Note: the PDK is modified. The flow below ran on ASAP7 with modified .lib files, in which the cells' delays, pin capacitances and power were randomly rescaled. The results are therefore not those of the original ASAP7. The other PDK files (.lef, .gds, wire RC) are unchanged.

**src/rtl/memory_cycle_lsu.sv**
```systemverilog
// MEM stage of the RV32I pipeline: data-memory load/store handshake, byte-lane
// steering, load extension, fault detection and the MEM/WB pipeline register.
module memory_cycle_lsu #(
    parameter int TIMEOUT_CYCLES = 255
) (
    input  logic        clk,
    input  logic        rst,
    input  logic        RegWriteM,
    input  logic        MemWriteM,
    input  logic        ResultSrcM,
    input  logic [4:0]  RD_M,
    input  logic [2:0]  funct3M,
    input  logic [31:0] PCPlus4M,
    input  logic [31:0] WriteDataM,
    input  logic [31:0] ALU_ResultM,
    output logic        dmem_req,
    output logic        dmem_we,
    output logic [31:0] dmem_addr,
    output logic [3:0]  dmem_be,
    output logic [31:0] dmem_wdata,
    input  logic        dmem_ack,
    input  logic [31:0] dmem_rdata,
    output logic        StallM,
    output logic        FaultM,
    output logic        RegWriteW,
    output logic        ResultSrcW,
    output logic [4:0]  RD_W,
    output logic [31:0] ReadDataW,
    output logic [31:0] ALU_ResultW,
    output logic [31:0] PCPlus4W,
    output logic        dbg_state
);

    localparam int CNT_W = (TIMEOUT_CYCLES > 1) ? $clog2(TIMEOUT_CYCLES) : 1;
    localparam logic [CNT_W-1:0] CNT_LAST = CNT_W'(TIMEOUT_CYCLES - 1);

    typedef enum logic {
        S_IDLE = 1'b0,
        S_WAIT = 1'b1
    } state_t;

    state_t           state_q, state_d;
    logic [CNT_W-1:0] cnt_q, cnt_d;

    logic        access, is_store, misaligned, illegal, bad_access, good_access;
    logic        timeout, req_raw;
    logic [1:0]  off;
    logic [7:0]  lane_byte;
    logic [15:0] lane_half;
    logic [31:0] load_ext;

    logic        reg_write_w_q, reg_write_w_d;
    logic        result_src_w_q, result_src_w_d;
    logic [4:0]  rd_w_q, rd_w_d;
    logic [31:0] read_data_w_q, read_data_w_d;
    logic [31:0] alu_result_w_q, alu_result_w_d;
    logic [31:0] pc_plus4_w_q, pc_plus4_w_d;

    // Access decode: a faulting access never reaches the memory port.
    always_comb begin
        access     = MemWriteM | ResultSrcM;
        is_store   = MemWriteM;
        off        = ALU_ResultM[1:0];
        misaligned = ((funct3M[1:0] == 2'b01) & off[0]) |
                     ((funct3M[1:0] == 2'b10) & (off != 2'b00));
        if (is_store)
            illegal = (funct3M != 3'b000) & (funct3M != 3'b001) & (funct3M != 3'b010);
        else
            illegal = (funct3M == 3'b011) | (funct3M == 3'b110) | (funct3M == 3'b111);
        bad_access  = access & (misaligned | illegal);
        good_access = access & ~bad_access;
    end

    always_ff @(posedge clk or negedge rst) begin
        if (!rst) begin
            state_q <= S_IDLE;
            cnt_q   <= '0;
        end else begin
            state_q <= state_d;
            cnt_q   <= cnt_d;
        end
    end

    // An ack in the last WAIT cycle still completes the access; the abort only fires without one.
    always_comb begin
        timeout = (state_q == S_WAIT) & ~dmem_ack & (cnt_q == CNT_LAST);
        state_d = state_q;
        cnt_d   = cnt_q;
        case (state_q)
            S_IDLE: begin
                if (good_access & ~dmem_ack) begin
                    state_d = S_WAIT;
                    cnt_d   = '0;
                end
            end
            S_WAIT: begin
                if (dmem_ack | timeout)
                    state_d = S_IDLE;
                else
                    cnt_d = cnt_q + CNT_W'(1);
            end
            default: state_d = S_IDLE;
        endcase
    end

    // Handshake: dmem_req rises with a valid access and stays high until the cycle
    // dmem_ack is seen; the transfer happens in that cycle (read data valid with ack).
    // Reset gates req/stall/fault so they drop the moment rst falls.
    always_comb begin
        req_raw   = ((state_q == S_IDLE) & good_access) | ((state_q == S_WAIT) & ~timeout);
        dmem_req  = rst & req_raw;
        StallM    = rst & req_raw & ~dmem_ack;
        FaultM    = rst & (((state_q == S_IDLE) & bad_access) | timeout);
        dbg_state = state_q;
    end

    always_comb begin
        dmem_we    = MemWriteM;
        dmem_addr  = {ALU_ResultM[31:2], 2'b00};
        dmem_be    = 4'b1111;
        dmem_wdata = WriteDataM;
        if (is_store) begin
            case (funct3M[1:0])
                2'b00: begin
                    dmem_be    = 4'b0001 << off;
                    dmem_wdata = {4{WriteDataM[7:0]}};
                end
                2'b01: begin
                    dmem_be    = 4'b0011 << off;
                    dmem_wdata = {2{WriteDataM[15:0]}};
                end
                default: begin
                    dmem_be    = 4'b1111;
                    dmem_wdata = WriteDataM;
                end
            endcase
        end
    end

    always_comb begin
        case (off)
            2'b00:   lane_byte = dmem_rdata[7:0];
            2'b01:   lane_byte = dmem_rdata[15:8];
            2'b10:   lane_byte = dmem_rdata[23:16];
            default: lane_byte = dmem_rdata[31:24];
        endcase
        lane_half = off[1] ? dmem_rdata[31:16] : dmem_rdata[15:0];
        case (funct3M)
            3'b000:  load_ext = {{24{lane_byte[7]}}, lane_byte};
            3'b100:  load_ext = {24'b0, lane_byte};
            3'b001:  load_ext = {{16{lane_half[15]}}, lane_half};
            3'b101:  load_ext = {16'b0, lane_half};
            default: load_ext = dmem_rdata;
        endcase
    end

    // MEM/WB: a stall inserts a bubble and leaves the data fields untouched.
    always_comb begin
        reg_write_w_d  = reg_write_w_q;
        result_src_w_d = result_src_w_q;
        rd_w_d         = rd_w_q;
        read_data_w_d  = read_data_w_q;
        alu_result_w_d = alu_result_w_q;
        pc_plus4_w_d   = pc_plus4_w_q;
        if (StallM) begin
            reg_write_w_d  = 1'b0;
            result_src_w_d = 1'b0;
        end else begin
            reg_write_w_d  = RegWriteM & ~FaultM;
            result_src_w_d = ResultSrcM;
            rd_w_d         = RD_M;
            read_data_w_d  = load_ext;
            alu_result_w_d = ALU_ResultM;
            pc_plus4_w_d   = PCPlus4M;
        end
    end

    always_ff @(posedge clk or negedge rst) begin
        if (!rst) begin
            reg_write_w_q  <= 1'b0;
            result_src_w_q <= 1'b0;
            rd_w_q         <= '0;
            read_data_w_q  <= '0;
            alu_result_w_q <= '0;
            pc_plus4_w_q   <= '0;
        end else begin
            reg_write_w_q  <= reg_write_w_d;
            result_src_w_q <= result_src_w_d;
            rd_w_q         <= rd_w_d;
            read_data_w_q  <= read_data_w_d;
            alu_result_w_q <= alu_result_w_d;
            pc_plus4_w_q   <= pc_plus4_w_d;
        end
    end

    assign RegWriteW   = reg_write_w_q;
    assign ResultSrcW  = result_src_w_q;
    assign RD_W        = rd_w_q;
    assign ReadDataW   = read_data_w_q;
    assign ALU_ResultW = alu_result_w_q;
    assign PCPlus4W    = pc_plus4_w_q;

endmodule
```
**config.mk**
```make
export PLATFORM = asap7
export DESIGN_NAME = memory_cycle_lsu
export DESIGN_NICKNAME = d
export VERILOG_FILES = /design/src/rtl/memory_cycle_lsu.sv
export SDC_FILE = /design/constraint.sdc
export NUM_CORES = 1
export LEC_CHECK = 0
export BUFFER_PORTS_ARGS = -buffer_cell BUFx2_ASAP7_75t_R
export CAP_MARGIN = 25
export CORE_ASPECT_RATIO = 0.75
export CORE_UTILIZATION = 50
export CORNER = WC
export CTS_BUF_LIST = BUFx4_ASAP7_75t_R
export DETAILED_ROUTE_END_ITERATION = 16
export GPL_TIMING_DRIVEN = 0
export PLACE_DENSITY = 0.83
export SLEW_MARGIN = 5
export SYNTH_ARGS = -nofsm -noshare
export SYNTH_HDL_FRONTEND = slang
export SYNTH_SLANG_ARGS = --single-unit
export WC_NLDM_LIB_FILES = /design/modified/asap7sc7p5t_AO_RVT_SS_nldm_211120.lib /design/modified/asap7sc7p5t_INVBUF_RVT_SS_nldm_220122.lib /design/modified/asap7sc7p5t_OA_RVT_SS_nldm_211120.lib /design/modified/asap7sc7p5t_SIMPLE_RVT_SS_nldm_211120.lib /design/modified/asap7sc7p5t_SEQ_RVT_SS_nldm_220123.lib
```
**constraint.sdc**
```tcl
# times in ps, capacitances in fF
create_clock -name clk -period 989 [get_ports clk]
set_clock_uncertainty 10 [all_clocks]
set_input_delay 49.45 -clock clk [delete_from_list [all_inputs] [get_ports clk]]
set_output_delay 49.45 -clock clk [all_outputs]
set_load 2 [all_outputs]
```
**asap7_excerpts/config.mk**
```make
# Excerpt of asap7/config.mk
# The design's config.mk overrides what is set with ?=.
export DONT_USE_CELLS          = *x1p*_ASAP7* *xp*_ASAP7*
export DONT_USE_CELLS          += SDF* ICG*
export MIN_ROUTING_LAYER       ?= M2
export MIN_CLK_ROUTING_LAYER   ?= M4
export MAX_ROUTING_LAYER       ?= M7
```
**asap7_excerpts/tech.lef**
```lef
# Excerpt of asap7/lef/asap7_tech_1x_201209.lef
LAYER M1
  TYPE ROUTING ;
  DIRECTION VERTICAL ;
  PITCH 0.036 ;
  WIDTH 0.018 ;
END M1
LAYER M2
  TYPE ROUTING ;
  DIRECTION HORIZONTAL ;
  WIDTH 0.018 ;
  PITCH 0.045 0.036 ;
END M2
LAYER M3
  TYPE ROUTING ;
  DIRECTION VERTICAL ;
  PITCH 0.036 ;
  WIDTH 0.018 ;
END M3
LAYER M4
  TYPE ROUTING ;
  DIRECTION HORIZONTAL ;
  PITCH 0.048 ;
  WIDTH 0.024 ;
END M4
LAYER M5
  TYPE ROUTING ;
  DIRECTION VERTICAL ;
  PITCH 0.048 ;
  WIDTH 0.024 ;
END M5
LAYER M6
  TYPE ROUTING ;
  DIRECTION HORIZONTAL ;
  PITCH 0.064 ;
  WIDTH 0.032 ;
END M6
LAYER M7
  TYPE ROUTING ;
  DIRECTION VERTICAL ;
  PITCH 0.064 ;
  WIDTH 0.032 ;
  TYPE ROUTING ;
  DIRECTION VERTICAL ;
END M7
# Excerpt of asap7/lef/asap7sc7p5t_28_R_1x_220121a.lef
SITE asap7sc7p5t
  CLASS CORE ;
  SIZE 0.054 BY 0.270 ;
END asap7sc7p5t
```
**asap7_excerpts/setRC.tcl**
```tcl
# Excerpt of asap7/setRC.tcl
# kohm/um and fF/um, for estimates until the routed wires are extracted.
set_layer_rc -layer M2 -resistance 4.62311E-02 -capacitance 1.84542E-01
set_layer_rc -layer M3 -resistance 3.63251E-02 -capacitance 1.53955E-01
set_layer_rc -layer M4 -resistance 2.03083E-02 -capacitance 1.89434E-01
set_layer_rc -layer M5 -resistance 1.93005E-02 -capacitance 1.71593E-01
set_layer_rc -layer M6 -resistance 1.18619E-02 -capacitance 1.76146E-01
set_layer_rc -layer M7 -resistance 1.25311E-02 -capacitance 1.47030E-01
set_wire_rc -signal -resistance 3.23151E-02 -capacitance 1.73323E-01
set_wire_rc -clock -resistance 5.13971E-02 -capacitance 1.44549E-01
```
**asap7_excerpts/modified/cells.lib**
```liberty
/* modified .lib: these are not the original PDK's values */
/* Excerpt of the modified library that the flow read. Cells: for some kinds of gate, the type with
   the most total area after synthesis of run 1. It also covers part of the worst setup path after
   layout of run 1. Delay tables are given for some arcs of that path, cut to the rows and columns
   near its slews and loads. Further tables are examples, with their first few index points only.
   Units and nominal conditions, the same in each file, are given once. Other cells, attributes and
   tables are omitted. */
/* /design/modified/asap7sc7p5t_AO_RVT_SS_nldm_211120.lib (modified) */
library (asap7sc7p5t_AO_RVT_SS_nldm_211120) {
  delay_model : table_lookup;
  capacitive_load_unit (1,ff);
  leakage_power_unit : "1pW";
  time_unit : "1ps";
  voltage_unit : "1V";
  nom_voltage : 0.63;
  lu_table_template (delay_template_7x7_x1) {
    variable_1 : input_net_transition;
    variable_2 : total_output_net_capacitance;
  }
  power_lut_template (power_template_7x7_x1) {
    variable_1 : input_transition_time;
    variable_2 : total_output_net_capacitance;
  }
  cell (AO21x1_ASAP7_75t_R) {
    area : 0.08748;
    leakage_power () {
      value : 590.361;
    }
    pin (Y) {
      direction : output;
      function : "(A1 * A2) + (B)";
      max_capacitance : 46.08;
      timing () {
        related_pin : "A1";
        timing_sense : positive_unate;
        timing_type : combinational;
        cell_rise (delay_template_7x7_x1) {
          index_1 ("5, 10");
          index_2 ("0.72, 1.44, 2.88");
          values ( \
            "26.4928, 32.1303, 42.5168", \
            "27.8486, 33.4894, 43.8744" \
          );
        }
      }
      internal_power () {
        related_pin : "B";
        when : "(!A1 * !A2)";
        rise_power (power_template_7x7_x1) {
          index_1 ("5, 10, 20");
          index_2 ("0.72, 1.44, 2.88");
          values ( \
            "0.0660539, 0.0682208, 0.0698768", \
            "0.0641406, 0.0663913, 0.0682038", \
            "0.0606226, 0.0626141, 0.064869" \
          );
        }
      }
    }
    pin (A1) {
      direction : input;
      capacitance : 0.42704;
      rise_capacitance : 0.42704;
      fall_capacitance : 0.42086;
    }
    pin (A2) {
      direction : input;
      capacitance : 0.438449;
      rise_capacitance : 0.438252;
      fall_capacitance : 0.438449;
    }
    pin (B) {
      direction : input;
      capacitance : 0.439187;
      rise_capacitance : 0.436033;
      fall_capacitance : 0.439187;
    }
  }
}
/* /design/modified/asap7sc7p5t_INVBUF_RVT_SS_nldm_220122.lib (modified) */
library (asap7sc7p5t_INVBUF_RVT_SS_nldm_211120) {
  lu_table_template (delay_template_7x7_x1) {
    variable_1 : input_net_transition;
    variable_2 : total_output_net_capacitance;
  }
  cell (BUFx2_ASAP7_75t_R) {
    area : 0.0729;
    leakage_power () {
      value : 792.078;
    }
    pin (Y) {
      direction : output;
      function : "A";
      max_capacitance : 92.16;
      timing () {
        related_pin : "A";
        timing_sense : positive_unate;
        timing_type : combinational;
        cell_fall (delay_template_7x7_x1) {
          index_1 ("10, 20, 40, 80");
          index_2 ("1.44, 2.88, 5.76");
          values ( \
            "31.1027, 36.0129, 44.3983", \
            "34.9359, 39.8634, 48.2376", \
            "42.3886, 47.3242, 55.6652", \
            "54.1513, 59.4141, 68.076" \
          );
        }
      }
    }
    pin (A) {
      direction : input;
      capacitance : 0.47611;
      rise_capacitance : 0.47611;
      fall_capacitance : 0.475992;
    }
  }
  cell (BUFx4f_ASAP7_75t_R) {
    area : 0.11664;
    pin (Y) {
      direction : output;
      function : "A";
      max_capacitance : 184.32;
      timing () {
        related_pin : "A";
        timing_sense : positive_unate;
        timing_type : combinational;
        cell_fall (delay_template_7x7_x1) {
          index_1 ("20, 40");
          index_2 ("2.88, 5.76, 11.52");
          values ( \
            "33.3492, 38.1713, 46.4537", \
            "40.7024, 45.5748, 53.8511" \
          );
        }
      }
    }
    pin (A) {
      direction : input;
      capacitance : 0.891695;
      rise_capacitance : 0.891695;
      fall_capacitance : 0.890948;
    }
  }
  cell (INVx1_ASAP7_75t_R) {
    area : 0.04374;
    leakage_power () {
      value : 304.078;
    }
    pin (Y) {
      direction : output;
      function : "!A";
      max_capacitance : 46.08;
    }
    pin (A) {
      direction : input;
      capacitance : 0.520889;
      rise_capacitance : 0.520889;
      fall_capacitance : 0.520301;
    }
  }
  cell (INVx3_ASAP7_75t_R) {
    area : 0.0729;
    pin (Y) {
      direction : output;
      function : "!A";
      max_capacitance : 92.16;
      timing () {
        related_pin : "A";
        timing_sense : negative_unate;
        timing_type : combinational;
        cell_fall (delay_template_7x7_x1) {
          index_1 ("40, 80, 160, 320");
          index_2 ("2.88, 5.76");
          values ( \
            "23.8113, 31.9947", \
            "32.0753, 43.9367", \
            "43.4693, 60.0832", \
            "58.7146, 81.7127" \
          );
        }
      }
    }
    pin (A) {
      direction : input;
      capacitance : 1.47795;
      rise_capacitance : 1.47795;
      fall_capacitance : 1.47582;
    }
  }
}
/* /design/modified/asap7sc7p5t_OA_RVT_SS_nldm_211120.lib (modified) */
library (asap7sc7p5t_OA_RVT_SS_nldm_211120) {
  lu_table_template (delay_template_7x7_x1) {
    variable_1 : input_net_transition;
    variable_2 : total_output_net_capacitance;
  }
  cell (OA21x2_ASAP7_75t_R) {
    area : 0.10206;
    leakage_power () {
      value : 1322.71;
    }
    pin (Y) {
      direction : output;
      function : "(A1 * B) + (A2 * B)";
      max_capacitance : 92.16;
      timing () {
        related_pin : "A1";
        timing_sense : positive_unate;
        timing_type : combinational;
        cell_rise (delay_template_7x7_x1) {
          index_1 ("5, 10");
          index_2 ("1.44, 2.88");
          values ( \
            "37.4447, 44.6394", \
            "39.3432, 46.5479" \
          );
        }
      }
    }
    pin (A1) {
      direction : input;
      capacitance : 0.492485;
      rise_capacitance : 0.487998;
      fall_capacitance : 0.492485;
    }
    pin (A2) {
      direction : input;
      capacitance : 0.521207;
      rise_capacitance : 0.521207;
      fall_capacitance : 0.520459;
    }
    pin (B) {
      direction : input;
      capacitance : 0.510344;
      rise_capacitance : 0.510344;
      fall_capacitance : 0.504525;
    }
  }
}
/* /design/modified/asap7sc7p5t_SIMPLE_RVT_SS_nldm_211120.lib (modified) */
library (asap7sc7p5t_SIMPLE_RVT_SS_nldm_211120) {
  lu_table_template (delay_template_7x7_x1) {
    variable_1 : input_net_transition;
    variable_2 : total_output_net_capacitance;
  }
  power_lut_template (power_template_7x7_x1) {
    variable_1 : input_transition_time;
    variable_2 : total_output_net_capacitance;
  }
  cell (AND2x2_ASAP7_75t_R) {
    area : 0.08748;
    leakage_power () {
      value : 1784.18;
    }
    pin (Y) {
      direction : output;
      function : "(A * B)";
      max_capacitance : 92.16;
      timing () {
        related_pin : "A";
        timing_sense : positive_unate;
        timing_type : combinational;
        cell_rise (delay_template_7x7_x1) {
          index_1 ("5, 10, 20");
          index_2 ("1.44, 2.88");
          values ( \
            "22.6653, 27.2099", \
            "23.8074, 28.3498", \
            "25.9057, 30.4339" \
          );
        }
      }
      internal_power () {
        related_pin : "B";
        rise_power (power_template_7x7_x1) {
          index_1 ("5, 10");
          index_2 ("1.44, 2.88, 5.76");
          values ( \
            "0.115244, 0.120265, 0.124725", \
            "0.113834, 0.118523, 0.123105" \
          );
        }
      }
    }
    pin (A) {
      direction : input;
      capacitance : 0.402746;
      rise_capacitance : 0.402746;
      fall_capacitance : 0.393439;
    }
    pin (B) {
      direction : input;
      capacitance : 0.441349;
      rise_capacitance : 0.440899;
      fall_capacitance : 0.441349;
    }
  }
  cell (NAND2x1_ASAP7_75t_R) {
    area : 0.08748;
    leakage_power () {
      value : 499.751;
    }
    pin (Y) {
      direction : output;
      function : "(!A) + (!B)";
      max_capacitance : 46.08;
    }
    pin (A) {
      direction : input;
      capacitance : 0.739919;
      rise_capacitance : 0.739919;
      fall_capacitance : 0.713936;
    }
    pin (B) {
      direction : input;
      capacitance : 0.739555;
      rise_capacitance : 0.739482;
      fall_capacitance : 0.739555;
    }
  }
  cell (NAND3x2_ASAP7_75t_R) {
    area : 0.2916;
    pin (Y) {
      direction : output;
      function : "(!A) + (!B) + (!C)";
      max_capacitance : 92.16;
      timing () {
        related_pin : "C";
        timing_sense : negative_unate;
        timing_type : combinational;
        cell_rise (delay_template_7x7_x1) {
          index_1 ("40, 80");
          index_2 ("2.88, 5.76, 11.52, 23.04");
          values ( \
            "38.7744, 48.482, 67.572, 104.81", \
            "52.5697, 63.6937, 82.9778, 120.383" \
          );
        }
      }
    }
    pin (A) {
      direction : input;
      capacitance : 1.97379;
      rise_capacitance : 1.97135;
      fall_capacitance : 1.97379;
    }
    pin (B) {
      direction : input;
      capacitance : 1.92742;
      rise_capacitance : 1.92742;
      fall_capacitance : 1.85785;
    }
    pin (C) {
      direction : input;
      capacitance : 1.76502;
      rise_capacitance : 1.76502;
      fall_capacitance : 1.68282;
    }
  }
  cell (NOR2x1_ASAP7_75t_R) {
    area : 0.08748;
    leakage_power () {
      value : 662.74;
    }
    pin (Y) {
      direction : output;
      function : "(!A * !B)";
      max_capacitance : 46.08;
      timing () {
        related_pin : "A";
        timing_sense : negative_unate;
        timing_type : combinational;
        cell_rise (delay_template_7x7_x1) {
          index_1 ("5, 10");
          index_2 ("0.72, 1.44, 2.88");
          values ( \
            "13.2475, 17.6651, 26.4038", \
            "14.798, 19.2483, 28.023" \
          );
        }
      }
    }
    pin (A) {
      direction : input;
      capacitance : 0.761566;
      rise_capacitance : 0.739605;
      fall_capacitance : 0.761566;
    }
    pin (B) {
      direction : input;
      capacitance : 0.77408;
      rise_capacitance : 0.77408;
      fall_capacitance : 0.772684;
    }
  }
  cell (OR3x1_ASAP7_75t_R) {
    area : 0.08748;
    leakage_power () {
      value : 841.218;
    }
    pin (Y) {
      direction : output;
      function : "(A) + (B) + (C)";
      max_capacitance : 46.08;
    }
    pin (A) {
      direction : input;
      capacitance : 0.549179;
      rise_capacitance : 0.549179;
      fall_capacitance : 0.548439;
    }
    pin (B) {
      direction : input;
      capacitance : 0.510903;
      rise_capacitance : 0.504309;
      fall_capacitance : 0.510903;
    }
    pin (C) {
      direction : input;
      capacitance : 0.511424;
      rise_capacitance : 0.50249;
      fall_capacitance : 0.511424;
    }
  }
  cell (OR4x1_ASAP7_75t_R) {
    area : 0.10206;
    pin (Y) {
      direction : output;
      function : "(A) + (B) + (C) + (D)";
      max_capacitance : 46.08;
      timing () {
        related_pin : "A";
        timing_sense : positive_unate;
        timing_type : combinational;
        cell_fall (delay_template_7x7_x1) {
          index_1 ("40, 80, 160");
          index_2 ("2.88, 5.76, 11.52");
          values ( \
            "66.9936, 82.2112, 109.126", \
            "76.4024, 91.6588, 118.628", \
            "89.6666, 105.451, 133.165" \
          );
        }
      }
    }
    pin (A) {
      direction : input;
      capacitance : 0.553988;
      rise_capacitance : 0.553988;
      fall_capacitance : 0.55117;
    }
    pin (B) {
      direction : input;
      capacitance : 0.50988;
      rise_capacitance : 0.503481;
      fall_capacitance : 0.50988;
    }
    pin (C) {
      direction : input;
      capacitance : 0.505853;
      rise_capacitance : 0.497947;
      fall_capacitance : 0.505853;
    }
    pin (D) {
      direction : input;
      capacitance : 0.524946;
      rise_capacitance : 0.515291;
      fall_capacitance : 0.524946;
    }
  }
  cell (OR5x1_ASAP7_75t_R) {
    area : 0.11664;
    pin (Y) {
      direction : output;
      function : "(A) + (B) + (C) + (D) + (E)";
      max_capacitance : 46.08;
      timing () {
        related_pin : "D";
        timing_sense : positive_unate;
        timing_type : combinational;
        cell_fall (delay_template_7x7_x1) {
          index_1 ("40, 80");
          index_2 ("1.44, 2.88");
          values ( \
            "75.5233, 85.6986", \
            "80.6892, 90.8333" \
          );
        }
      }
    }
    pin (A) {
      direction : input;
      capacitance : 0.483058;
      rise_capacitance : 0.483058;
      fall_capacitance : 0.480976;
    }
    pin (B) {
      direction : input;
      capacitance : 0.434739;
      rise_capacitance : 0.428503;
      fall_capacitance : 0.434739;
    }
    pin (C) {
      direction : input;
      capacitance : 0.433194;
      rise_capacitance : 0.425076;
      fall_capacitance : 0.433194;
    }
    pin (D) {
      direction : input;
      capacitance : 0.434474;
      rise_capacitance : 0.424912;
      fall_capacitance : 0.434474;
    }
    pin (E) {
      direction : input;
      capacitance : 0.47167;
      rise_capacitance : 0.461119;
      fall_capacitance : 0.47167;
    }
  }
  cell (TIEHIx1_ASAP7_75t_R) {
    area : 0.04374;
    leakage_power () {
      value : 0.473978;
    }
    pin (H) {
      direction : output;
      function : "1";
    }
  }
}
/* /design/modified/asap7sc7p5t_SEQ_RVT_SS_nldm_220123.lib (modified) */
library (asap7sc7p5t_SEQ_RVT_SS_nldm_220123) {
  lu_table_template (delay_template_7x7) {
    variable_1 : input_net_transition;
    variable_2 : total_output_net_capacitance;
  }
  power_lut_template (passive_power_template_7x1) {
    variable_1 : input_transition_time;
  }
  cell (DFFASRHQNx1_ASAP7_75t_R) {
    area : 0.37908;
    leakage_power () {
      value : 2362.59;
    }
    pin (QN) {
      direction : output;
      function : "IQN";
      max_capacitance : 46.08;
      timing () {
        related_pin : "CLK";
        timing_sense : non_unate;
        timing_type : rising_edge;
        cell_fall (delay_template_7x7) {
          index_1 ("40, 80");
          index_2 ("1.44, 2.88, 5.76");
          values ( \
            "80.6859, 91.9141, 108.134", \
            "89.4169, 100.646, 116.882" \
          );
        }
      }
    }
    pin (CLK) {
      direction : input;
      capacitance : 0.321147;
      rise_capacitance : 0.321147;
      fall_capacitance : 0.320713;
      internal_power () {
        when : "(!D * !RESETN * !SETN * !QN)";
        rise_power (passive_power_template_7x1) {
          index_1 ("5, 10");
          values ( \
            "0.114625, 0.113776" \
          );
        }
      }
    }
    pin (D) {
      direction : input;
      capacitance : 0.39058;
      rise_capacitance : 0.39058;
      fall_capacitance : 0.386053;
    }
    pin (RESETN) {
      direction : input;
      capacitance : 0.520979;
      rise_capacitance : 0.520979;
      fall_capacitance : 0.518789;
    }
    pin (SETN) {
      direction : input;
      capacitance : 0.759543;
      rise_capacitance : 0.759543;
      fall_capacitance : 0.759166;
    }
    ff (IQN,IQNN) {
      clear : "!SETN";
      clocked_on : "CLK";
      next_state : "!D";
      preset : "!RESETN";
    }
  }
}
```
# results with the modified .lib
## Word level (Yosys, flattened, before mapping)

Cells that the tools add are included.

- Shifts and indexed selects: 2
- Mux-type cells: 16
- Bitwise gates (word level): 29
- Equal/unequal tests: 15
- Reduce and logical (&&, ||, !) cells: 6
- Divide/modulo/power cells: 0
- Magnitude comparators: 0
- Add/sub/neg operators: 1
- $mul: 0

Operators by type and width:

| kind | number |
|---|---|
| 32-bit case mux with 4 select lines | 1 |
| 32-bit case mux with 2 select lines | 1 |
| 32-bit 2-to-1 mux | 1 |
| 8-bit case mux with 3 select lines | 1 |
| 1-bit bitwise AND | 16 |
| 16-bit 2-to-1 mux | 1 |
| 8-bit 2-to-1 mux | 2 |
| 8-bit case mux with 2 select lines | 1 |
| 3-bit == test (second input constant) | 4 |
| 8-bit by 1-bit adder with 8-bit output (second input constant) | 1 |
| 8-bit == test (second input constant) | 1 |
| 1-bit bitwise OR | 8 |
| 4-bit case mux with 2 select lines | 1 |
| 1-bit 2-to-1 mux | 5 |
| 1-bit inverter | 5 |
| 2-bit by 1-bit == test with 1-bit output (second input constant) | 2 |
| 2-bit == test (second input constant) | 2 |
| 2-bit zero test | 2 |
| 4-bit 2-to-1 mux | 1 |
| 2-bit inequality test (second input constant) | 2 |
| 1-bit by 2-bit left shift with 4-bit output (first input constant) | 1 |
| 2-bit by 2-bit left shift with 4-bit output (first input constant) | 1 |
| 3-bit by 1-bit == test with 1-bit output (second input constant) | 1 |
| 3-bit by 2-bit == test with 1-bit output (second input constant) | 1 |
| other kinds (7) | 7 |

- Output and inout port bits: 176
- Memories kept: 0
- Memory bits (writable): 0
- Bits in read-only memories: 0
- Bits of input ports: 142
- Logic and storage cells: 77
- Bits in latches: 0
- Register bits: 112

## Longest topological paths before layout

Gate-level depths: netlist of run 1.

- Depth after elaboration: 13
- Depth in mapped cells: 10
- Mapped depth without buffers: 7

## Least setup slack after synthesis of run 1

No wires, ideal clock.

- Path kind: reg-to-reg
- Start point: register cnt_q[3]
- End point: register read_data_w_q[11] (netlist: ReadDataW[11])
- Required time: 951.6 ps
- Slack: 511.3 ps
- Clock period less this slack: 477.7 ps
- Path buffers: 2
- Setup time: 27.4 ps
- Stages on the path, launching flop included: 9
- Arrival time: 440.3 ps
- Cells stage by stage: DFFASRHQNx1 > OR4x1 > OR5x1 > NAND3x2 > INVx3 > BUFx6f > BUFx6f > NAND2x1 > OA21x2

- Longest elaborated chain between the ends: 7

Ends and longest elaborated chain:

| item | line | source |
|---|---|---|
| start, declared | 43 | `logic [CNT_W-1:0] cnt_q, cnt_d;` |
| start signal, assigned | 80 | `cnt_q <= cnt_d;` |
| 8-bit == test | 86 | `timeout = (state_q == S_WAIT) & ~dmem_ack & (cnt_q == CNT_LAST);` |
| 1-bit bitwise AND | 86 |  |
| 1-bit inverter | 110 | `req_raw = ((state_q == S_IDLE) & good_access) \| ((state_q == S_WAIT) & ~timeout);` |
| 1-bit bitwise AND | 110 |  |
| 1-bit bitwise OR | 110 |  |
| 1-bit bitwise AND (2 in series) | 112 | `StallM = rst & req_raw & ~dmem_ack;` |
| end signal, assigned | 190 | `read_data_w_q <= read_data_w_d;` |
| end, declared | 55 | `logic [31:0] read_data_w_q, read_data_w_d;` |

Every way passes these cells.
A chain may end at the register's enable or synchronous reset.

## Worst setup path after layout of run 1

- Start point: register cnt_q[3]
- End point: output StallM

- Longest elaborated chain between the ends: 7

Ends and longest elaborated chain:

| item | line | source |
|---|---|---|
| 8-bit == test | 86 |  |
| 1-bit bitwise AND | 86 |  |
| 1-bit inverter | 110 |  |
| 1-bit bitwise AND | 110 |  |
| 1-bit bitwise OR | 110 |  |
| 1-bit bitwise AND (2 in series) | 112 |  |
| end, declared | 23 | `output logic StallM,` |

Every way passes these cells.

## The excerpt's cells in the synthesized netlist of run 1

Cells by type:

| cell type | number | area of all instances (um^2) |
|---|---|---|
| DFFASRHQNx1 | 112 | 42.457 |
| AND2x2 | 92 | 8.048 |
| AO21x1 | 92 | 8.048 |
| INVx1 | 148 | 6.474 |
| BUFx2 | 75 | 5.468 |
| OA21x2 | 50 | 5.103 |
| NAND2x1 | 36 | 3.149 |
| OR3x1 | 34 | 2.974 |
| NOR2x1 | 8 | 0.700 |
| OR4x1 | 3 | 0.306 |
| NAND3x2 | 1 | 0.292 |
| OR5x1 | 2 | 0.233 |
| BUFx4f | 1 | 0.117 |
| INVx3 | 1 | 0.073 |
| TIEHIx1 | 1 | 0.044 |
| other types (16) | 108 | 12.480 |
| all cells | 764 | 95.966 |

## Worst setup path after layout of run 1, arc by arc

Loads are pin plus wire capacitance. Wire resistance can move a delay away from a plain table lookup.

- Path kind: reg-to-output
- Launch clock arrival: 103.9 ps

Arcs:

| cell type | arc | edges | input wire delay (ps) | input slew (ps) | load (fF) | arc delay (ps) | output arrival (ps) |
|---|---|---|---|---|---|---|---|
| DFFASRHQNx1 | CLK->QN | rise->fall | 0.0 | 48.3 | 3.65 | 97.9 | 201.8 |
| OR4x1 | A->Y | fall->fall | 0.2 | 54.4 | 3.15 | 71.6 | 273.6 |
| OR5x1 | D->Y | fall->fall | 0.4 | 44.0 | 2.48 | 83.2 | 357.3 |
| NAND3x2 | C->Y | fall->rise | 0.2 | 41.8 | 10.17 | 63.0 | 420.5 |
| INVx3 | A->Y | rise->fall | 1.0 | 96.8 | 4.40 | 41.1 | 462.6 |
| BUFx6f | A->Y | fall->fall | 0.3 | 47.4 | 11.72 | 48.5 | 511.4 |
| BUFx4f | A->Y | fall->fall | 2.4 | 31.7 | 6.76 | 43.5 | 557.3 |
| BUFx2 | A->Y | fall->fall | 1.5 | 27.2 | 2.11 | 39.8 | 598.6 |

- Arrival time: 598.8 ps
- Required time: 929.5 ps
- Slack: 330.8 ps

# results with the modified .lib
==> out/results.txt, run 1 <==
outcome: completed
M2 wire length: 924 µm
Final Max Tran Viols: 0
Max-slew headroom: 57.6%
Simple-Gate Fraction of Synth Area: 18.9%
Initial Util: 50.7%
vias: 9046
HP Class: in2reg
Worst Setup End Kind: output pin
largest buffer count on any clock path: 2
Hold Violations, Final: 0
vias in the first global route: 8719
Num CTS Buffers: 9
Main synth FF type: DFFASRHQNx1
Placed Area: 127 µm²
M3 usage: 26.7%
power per cell area: 1420 nW/µm²
post-synthesis sequential area ratio: 44.2%
DRC errors left: 0
worst slack at placement: 422 ps
Netlist cell types: 31
Post-synth top cells: INVx1 (148), DFFASRHQNx1 (112), AND2x2 (92), AO21x1 (92), BUFx2 (75)
first-pass GRT wire length: 4350 µm
share of cells above drive strength 1: 54.5%
Clk Latency, worst-skew pair: 104 ps
crit path time final: 658 ps
Non-Filler Instances: 1440
final worst setup slack: 331 ps
post-route cell area: 140 µm²
Root Buffer: BUFx4
fillers: 1014
Setup Viol. Count Final: 0
RSZ-0062 raised after global routing: no
worst vdd ir: 0.000745 V
M4 wire len: 444 µm
Lkg Pwr: 759 nW
XOR/XNOR Fraction of Synth Area: 0%
Pre-antenna DRT Iters: 4
final setup TNS: 0 ps
CTS sink count: 112
M4 usage: 6.92%
Routed WL: 2810 µm
Syn Inst Count: 764
grt M2 use: 29.0%
max-cap violation count: 0
largest net degree at the start of global routing: 49
Setup crit start kind: flop
final worst-path cycle share: 66.6%
WL per Instance: 1.95 µm
CP max FO: 10
Die ar.: 252 µm²
row count: 44
die height: 14.0 µm
overall power: 0.198 mW
largest family of logic cells by synthesized area: compound AO/OA/AOI/OAI gates
yosys warns: 1
top-level port count: 318
placed insts: 1280
area leader, netlist: DFFASRHQNx1
CTS tree: done
Worst-path clk slew: 48 ps
Final nets: 1489
WS Path Type: reg2out
diode count: 0
Final HPWL DP: 2090 µm
GR Overflow Total: 0
share of the synthesized area in the top cell type: 44.2%
synth top area cells: DFFASRHQNx1 (44%), AND2x2 (8.4%), AO21x1 (8.4%)
FMAX: 1520 MHz
WL M3: 1320 µm
H-tree lvl count: 3
Post-synth ARST share: 100%
All-Layer GR Usage: 13.4%
WP data arrival: 599 ps
FF+latch count, synth: 112
Iter 0 DRT Violations: 201
area delta synth->final: 45.5%
ANT nets after route: 0
placer congestion estimate: 0.586
top-count cell post-synth: INVx1
total core area: 189 µm²
Port Buf Inserts: 314
Post-Syn Area: 96.0 µm²
gr busiest metal: M2
via-per-instance ratio: 6.28
Syn Area/Cell: 0.126 µm²
CP required: 930 ps
Die Wd: 18.0 µm
synthesized-area fraction occupied by adder cells: 0%
worst slew pin tran: 136 ps
post-synthesis compound-gate area fraction: 23.0%
==> area by class of cell <==
| class | instances | area, µm² | area share (%) |
|---|---|---|---|
| sequential | 112 | 42.5 | 30.4 |
| multi-input combinational | 416 | 40.2 | 28.8 |
| timing repair buffer | 460 | 34.1 | 24.5 |
| buffer | 84 | 6.63 | 4.75 |
| inverter | 150 | 6.60 | 4.73 |
| tie | 114 | 4.99 | 3.57 |
| tap | 88 | 2.57 | 1.84 |
| clock inverter | 7 | 1.12 | 0.804 |
| clock buffer | 9 | 0.919 | 0.658 |
==> cell usage in the layout, fill, tap and decap left out, types with 7 or more instances in the layout <==
cell type | netlist | final
BUFx2 | 75 | 531
INVx1 | 148 | 149
DFFASRHQNx1 | 112 | 112
TIEHIx1 | 1 | 112
AO21x1 | 92 | 92
AND2x2 | 92 | 92
OA21x2 | 50 | 50
NAND2x1 | 36 | 36
OR3x1 | 34 | 34
OA211x2 | 26 | 26
AND3x1 | 18 | 18
OAI21x1 | 18 | 18
AO221x1 | 9 | 9
BUFx4 | 0 | 9
NOR2x1 | 8 | 8
OR2x2 | 7 | 7
BUFx6f | 6 | 7
AO22x1 | 7 | 7
==> flip-flops by register name (all words and copies together) (netlist names) <==
| name | cells |
|---|---|
| ALU_ResultW | 32 |
| PCPlus4W | 32 |
| ReadDataW | 32 |
| cnt_q | 8 |
| RD_W | 5 |
| RegWriteW | 1 |
| ResultSrcW | 1 |
| dbg_state | 1 |
==> through the flow <==
stage | utilization (%) | hold WS [ps]
5_1_grt | 73.8 | 0.609
2_1_floorplan | - | 17.1
6_report | 73.8 | 7.35
3_3_place_gp | 66.7 | 59.2
3_5_place_dp | 67.1 | 60.4
4_1_cts | 73.8 | 4.98
==> worst max-delay path, stage by stage, from the launching register on <==
cell,delay [ps]
DFFASRHQNx1,98
OR4x1,72
OR5x1,83
NAND3x2,63
INVx3,41
BUFx6f,49
BUFx4f,43
BUFx2,40
==> kinds of logic after synthesis <==
kind of cell,after synthesis
other,2
AOI/OAI and AO/OA,213
DFF,112
buffers and inverters,234
and+or+nand+nor,203
==> final timing paths <==
path	from	endpoint	slack [ps]	cells after the start
setup / recovery	cnt_q[3]	StallM	331	7
hold / removal	ALU_ResultM[25]	ALU_ResultW[25]	7	3
setup reg to reg	cnt_q[3]	ReadDataW[11]	445	8
hold reg to reg	ReadDataW[4]	ReadDataW[4]	59	1
max in group asynchronous	rst	ReadDataW[24]	869	5
min in group asynchronous	rst	PCPlus4W[28]	12	4
==> report_power, final <==
group          total (mW)  internal, mW  switching, mW
clock              0.0480        0.0159         0.0320
sequential         0.0608        0.0535        0.00719
combinational      0.0896        0.0436         0.0455
==> per-layer routing <==
layer	vias to the layer above	share of wire [%]
M6	0	0
M4	156	16
M5	0	4.3
M1	3447	-
M2	4679	33
M7	-	0
M3	764	47
==> timing repair <==
item / CTS / global route
endpoints found under the hold margin: 121 / 0
hold buffers: 144 / 0
setup buffers: 0 / 0
Power figures use the tool's default switching activity.
==> run 2: changes to the inputs <==
ABC_AREA = 1   (was not set)
PLACE_DENSITY = 0.8   (was 0.83)
clock period = 630 ps   (was 989 ps; I/O delays follow)
# results with the modified .lib
==> run 2 against run 1 <==
Critical path depth increased by 1. Global-route usage fell by 0.13 points. Area after synthesis rose by 17%. Combinational power is 80% higher. Count of clock-buffer cells in the layout is the same. Via count up 16%. Hold slack worse by 4.6 ps. Largest cell class is now multi-input combinational cells.
==> out/results.txt, run 2 <==
worst slew pin tran: 147 ps (+11.6 ps)
FF+latch area: 42.5 µm² (unchanged)
internal power: 0.181 mW (+60%)
post-synthesis sequential area ratio: 37.8% (-6.4 points)
share of cells above drive strength 1: 46.0% (-8.5 points)
Post-synth ARST share: 100% (unchanged)
power per cell area: 2030 nW/µm² (+43%)
yosys warns: 1 (unchanged)
Lkg Pwr: 796 nW (+4.9%)
vias in the first global route: 9856 (+13%)
final worst setup slack: 45.0 ps (-286 ps)
Post-Syn Area: 112 µm² (+17%)
XOR/XNOR Fraction of Synth Area: 0.571% (+0.57 points)
Clock power frac: 23.0% (-1.2 points)
HP Class: in2reg
Gate power share: 49.2% (+4.0 points)
GR Overflow Total: 0 (unchanged)
CTS sink count: 112 (unchanged)
row count: 47 (+6.8%)
WP data arrival: 543 ps (-55 ps)
diode count: 0 (unchanged)
CP max FO: 10 (unchanged)
fillers: 1109 (+9.4%)
placed insts: 1447 (+13%)
Die Wd: 19.3 µm (+7.3%)
Pre-antenna DRT Iters: 4 (unchanged)
RSZ-0062 raised after global routing: no
Setup Viol. Count Final: 0 (unchanged)
Post-synth top cells: NOR2x1 (200), INVx1 (135), AND3x1 (117)
share of the synthesized area in the top cell type: 37.8% (-6.4 points)
top-count cell post-synth: NOR2x1
Hold Violations, Final: 0 (unchanged)
post-route cell area: 161 µm² (+15%)
area leader, netlist: DFFASRHQNx1
Final HPWL DP: 2340 µm (+12%)
crit path time final: 585 ps
fin util: 73.7% (about the same)
switching share of power: 44.6% (+1.9 points)
Num CTS Buffers: 9 (unchanged)
leading cell type in the layout, fill and taps excluded: BUFx2
first-pass GRT wire length: 4930 µm (+13%)
sequential share of power: 27.8% (-2.9 points)
Root Buffer: BUFx4
area delta synth->final: 43.5%
Max-slew headroom: 54.0% (-3.6 points)
Initial Util: 51.4% (+0.67 points)
max-cap violation count: 0 (unchanged)
Port Buf Inserts: 314 (unchanged)
WS Path Type: reg2out
Clk Latency, worst-skew pair: 104 ps (about the same)
Main synth FF type: DFFASRHQNx1
largest family of logic cells by synthesized area: simple AND/OR/NAND/NOR gates
FF+latch count, synth: 112 (unchanged)
total core area: 219 µm² (+16%)
Syn Inst Count: 924 (+21%)
Netlist cell types: 30 (-3.2%)
synth top area cells: DFFASRHQNx1 (38%), NOR2x1 (16%), AND3x1 (9.1%)
worst vdd ir: 0.000969 V (+30%)
outcome: completed
post-synthesis compound-gate area fraction: 10.7% (-12 points)
Simple-Gate Fraction of Synth Area: 37.1% (+18 points)
All-Layer GR Usage: 13.3% (-0.13 points)
Worst Setup End Kind: output pin
Worst-path clk slew: 46 ps (-2 ps)
Non-Filler Instances: 1676 (+16%)
final worst-path cycle share: 92.9%
worst slack at placement: 146 ps (-276 ps)
Final Max Tran Viols: 0 (unchanged)
Setup crit start kind: flop
die height: 15.0 µm (+7.0%)
Placed Area: 144 µm² (+13%)
CTS tree: done
H-tree lvl count: 3 (unchanged)
Die ar.: 289 µm² (+15%)
Iter 0 DRT Violations: 242 (+20%)
Final nets: 1719 (+15%)
Sw Pwr: 0.146 mW (+72%)
largest buffer count on any clock path: 2 (unchanged)
vias: 10518 (+16%)
FMAX: 1710 MHz
synthesized-area fraction occupied by adder cells: 0% (unchanged)
Syn Area/Cell: 0.122 µm² (-3.2%)
post_cts resized: 0
ANT nets after route: 0 (unchanged)
placer congestion estimate: 0.618 (+5.5%)
final setup TNS: 0 ps (unchanged)
DRC errors left: 0 (unchanged)
largest net degree at the start of global routing: 42 (-14%)
CP required: 589 ps (-341 ps)
most frequent cells in the layout: BUFx2 (611), NOR2x1 (200), INVx1 (135)
WL per Instance: 1.93 µm (-1.3%)
Routed WL: 3230 µm (+15%)
top-level port count: 318 (unchanged)
area of the multi-input gates: 54.4 µm² (+35%)
via-per-instance ratio: 6.28 (-0.10%)
[run 2: routing by layer]
metal  vias up  wire length (µm)  GRT usage [%]
M6           0                 0              0
M3         933              1450           25.2
M2        5391              1090           30.3
M4         213               496           5.63
M5           0               193           4.52
M7           -                 0              0
M1        3981                 -              -
[run 2: worst paths after layout]
check / from / to / slack (ps) / cells past startpoint
min in group asynchronous: rst / PCPlus4W[13] / 37 / 5
worst max-delay path: cnt_q[4] / StallM / 45 / 8
worst min-delay path: dmem_rdata[18] / ReadDataW[18] / 3 / 6
worst min register to register: ReadDataW[15] / ReadDataW[15] / 76 / 2
worst max register to register: cnt_q[4] / PCPlus4W[15] / 147 / 10
max in group asynchronous: rst / ReadDataW[21] / 478 / 6
[run 2: timing repair]
item / in CTS / in global routing
setup buffers: 0 / 0
endpoints found under the hold margin: 183 / 23
endpoints found under the setup margin: 0 / 0
hold buffers: 197 / 16
[run 2: critical path, cell delays in order, from the launching register on]
cell         delay (ps)
DFFASRHQNx1          86
INVx1                44
AND4x1               48
AOI21x1              40
INVx2                45
NOR3x2               39
BUFx6f               49
BUFx6f               43
BUFx2                41
[run 2: logic make-up (layout without fill, tap and decap cells)]
family	count (synthesis)	in the layout
DFF	112	112
and+or+nand+nor	449	449
other	2	114
AOI/OAI and AO/OA	109	109
xor gates and xnor gates	4	4
buffers and inverters	248	794
[run 2: layout make-up]
cell class	count	share of cell area [%]
tie cells	114	3.09
inverters	141	3.93
multi-input cells	562	33.7
plain buffers	107	5.64
clock inverters	7	0.588
flip-flops and latches	112	26.3
repair buffers	530	24.4
clock buffers	9	0.570
well taps	94	1.70
[run 2: power by group through the flow]
stage	Clock, mW	Sequential, mW	Combinational, mW
final	0.0755	0.0909	0.161
after detailed placement	0	0.0926	0.142
after CTS	0.0761	0.0906	0.158
after floorplan	0	0.0910	0.0900
after global routing	0.0817	0.0919	0.169
after global placement	0	0.0925	0.139
[run 2: metrics by stage]
| stage | hold slack (ps) | power, mW |
|---|---|---|
| 2_1_floorplan | -0.816 | 0.181 |
| 3_3_place_gp | 60.0 | 0.232 |
| 3_5_place_dp | 38.3 | 0.234 |
| 4_1_cts | 0.00945 | 0.325 |
| 5_1_grt | 0.0748 | 0.343 |
| 6_report | 2.74 | 0.327 |
==> run 3: changes to the inputs <==
==> constraint.sdc (replaced) <==
# times in ps, capacitances in fF
create_clock -name clk -period 630 [get_ports clk]
set_clock_uncertainty 10 [all_clocks]
set_input_delay 94.5 -clock clk [delete_from_list [all_inputs] [get_ports clk]]
set_output_delay 94.5 -clock clk [all_outputs]
set_load 2 [all_outputs]
# results with the modified .lib
==> run 3 against run 2 <==
Count of clock-buffer cells in the layout did not move. Total power fell by 5.7%. Via count fell by 11%. Non-clock buffer count fell by 195.
==> out/results.txt, run 3 (synthesis gave the netlist of run 2 again) <==
Max-slew headroom: 53.2% (-0.81 points)
GR Overflow Total: 0 (unchanged)
Port Buf Inserts: 314 (unchanged)
CTS sink count: 112 (unchanged)
total core area: 219 µm² (unchanged)
WS Path Type: reg2out
top-level port count: 318 (unchanged)
All-Layer GR Usage: 11.9% (-1.4 points)
Final Max Tran Viols: 0 (unchanged)
Initial Util: 51.4% (unchanged)
Clk Latency, worst-skew pair: 103 ps (about the same)
row count: 47 (unchanged)
Setup Viol. Count Final: 0 (unchanged)
worst slew pin tran: 150 ps (+2.58 ps)
FMAX: 1630 MHz (-4.5%)
diode count: 0 (unchanged)
FF+latch area: 42.5 µm² (unchanged)
WP data arrival: 508 ps (-35 ps)
Worst-path clk slew: 49 ps (+3 ps)
crit path time final: 613 ps (+27.6 ps)
power per cell area: 2100 nW/µm² (+3.3%)
Final HPWL DP: 2340 µm (unchanged)
HP Class: in2reg
Final nets: 1524 (-11%)
Lkg Pwr: 725 nW (-8.9%)
fin util: 67.3% (-6.4 points)
H-tree lvl count: 3 (unchanged)
final hold slack: 7.44 ps (+4.69 ps)
die height: 15.0 µm (unchanged)
DRC errors left: 0 (unchanged)
Die ar.: 289 µm² (unchanged)
Root Buffer: BUFx4
placer congestion estimate: 0.618 (unchanged)
fillers: 1261 (+14%)
Num CTS Buffers: 9 (unchanged)
Die Wd: 19.3 µm (unchanged)
CP max FO: 10 (unchanged)
leading cell type in the layout, fill and taps excluded: BUFx2
vias in the first global route: 8659 (-12%)
CTS tree: done
ANT nets after route: 0 (unchanged)
largest net degree at the start of global routing: 42 (unchanged)
WL per Instance: 1.94 µm (+0.76%)
worst vdd ir: 0.000915 V (-5.6%)
CP required: 526 ps (-63 ps)
Routed WL: 2880 µm (-11%)
first-pass GRT wire length: 4390 µm (-11%)
Setup crit start kind: flop
final worst-path cycle share: 97.2% (+4.4 points)
largest buffer count on any clock path: 2 (unchanged)
most frequent cells in the layout: BUFx2 (405), NOR2x1 (200), INVx1 (133)
Pre-antenna DRT Iters: 5 (+1)
vias: 9396 (-11%)
area delta synth->final: 31.1%
area of the multi-input gates: 54.4 µm² (unchanged)
Hold Violations, Final: 0 (unchanged)
RSZ-0062 raised after global routing: yes
share of cells above drive strength 1: 38.6% (-7.4 points)
Worst Setup End Kind: output pin
max-cap violation count: 0 (unchanged)
via-per-instance ratio: 6.34 (+1.1%)
Iter 0 DRT Violations: 195 (-19%)
outcome: completed
run 3: cell types whose count changed in the layout (fill, tap and decap cells not counted):
cell | before | now
BUFx2 | 611 | 405
BUFx3 | 11 | 21
INVx2 | 3 | 5
BUFx6f | 7 | 8
INVx1 | 135 | 133
run 3: layout make-up:
class                           count  share of cell area [%]
Buffer                            107                    6.17
Clock buffer                        9                   0.624
Clock inverter                      7                   0.644
Inverter                          141                    4.32
Multi-Input combinational cell    562                    36.9
Sequential cell                   112                    28.8
Tap cell                           94                    1.86
Tie cell                          114                    3.39
Timing Repair Buffer              335                    17.2
run 3: layer usage:
metal	vias to the layer above	wire length (µm)	GRT usage, %	part of all wire, %
M6	0	0	0	0
M5	0	220	5.50	7.6
M1	3591	-	-	-
M2	4751	1040	28.4	36
M4	214	463	5.97	16
M7	-	0	0	0
M3	840	1150	19.7	40
run 3: repair_timing:
| item | CTS | global route |
|---|---|---|
| gates resized for setup | 1 | 1 |
| pin swaps | 0 | 1 |
| endpoints found under the hold margin | 8 | 6 |
| hold buffers | 1 | 6 |
| endpoints found under the setup margin | 1 | 2 |
| setup buffers | 2 | 9 |
run 3: report_power, final:
| part | leakage [nW] | switching [mW] | internal, mW | total [mW] |
|---|---|---|---|---|
| combinational | 552 | 0.0798 | 0.0632 | 0.144 |
| sequential | 161 | 0.00930 | 0.0812 | 0.0907 |
| clock | 11.7 | 0.0499 | 0.0249 | 0.0748 |
run 3: worst max-delay path, cell delays in order (launching register included):
cell and delay (ps):
DFFASRHQNx1 82, INVx3 28, BUFx6f 33, AOI21x1 49, NOR2x1 45, BUFx4f 53, BUFx3 48, AND2x2 28
BUFx2 34
run 3: worst paths after layout:
kind                                 from         endpoint  slack (ps)  depth (start not counted)
max                             dbg_state         dmem_req          17                          8
min                          PCPlus4M[18]     PCPlus4W[18]           7                          3
max reg2reg                      cnt_q[3]     PCPlus4W[10]         205                          8
min reg2reg                ALU_ResultW[0]   ALU_ResultW[0]          75                          2
max in group asynchronous             rst    ReadDataW[21]         498                          3
min in group asynchronous             rst  ALU_ResultW[28]          17                          2
run 3: metrics by stage:
step	setup TNS (ps)	worst slack [ps]	cell area (µm²)	power, mW	instances
2_1_floorplan	0	153	117	0.181	1036
3_3_place_gp	-17233	-267	143	0.232	1444
3_5_place_dp	0	20.4	144	0.234	1447
4_1_cts	0	2.64	146	0.309	1466
5_1_grt	-3.29	-3.29	147	0.325	1481
6_report	0	17.5	147	0.309	1481
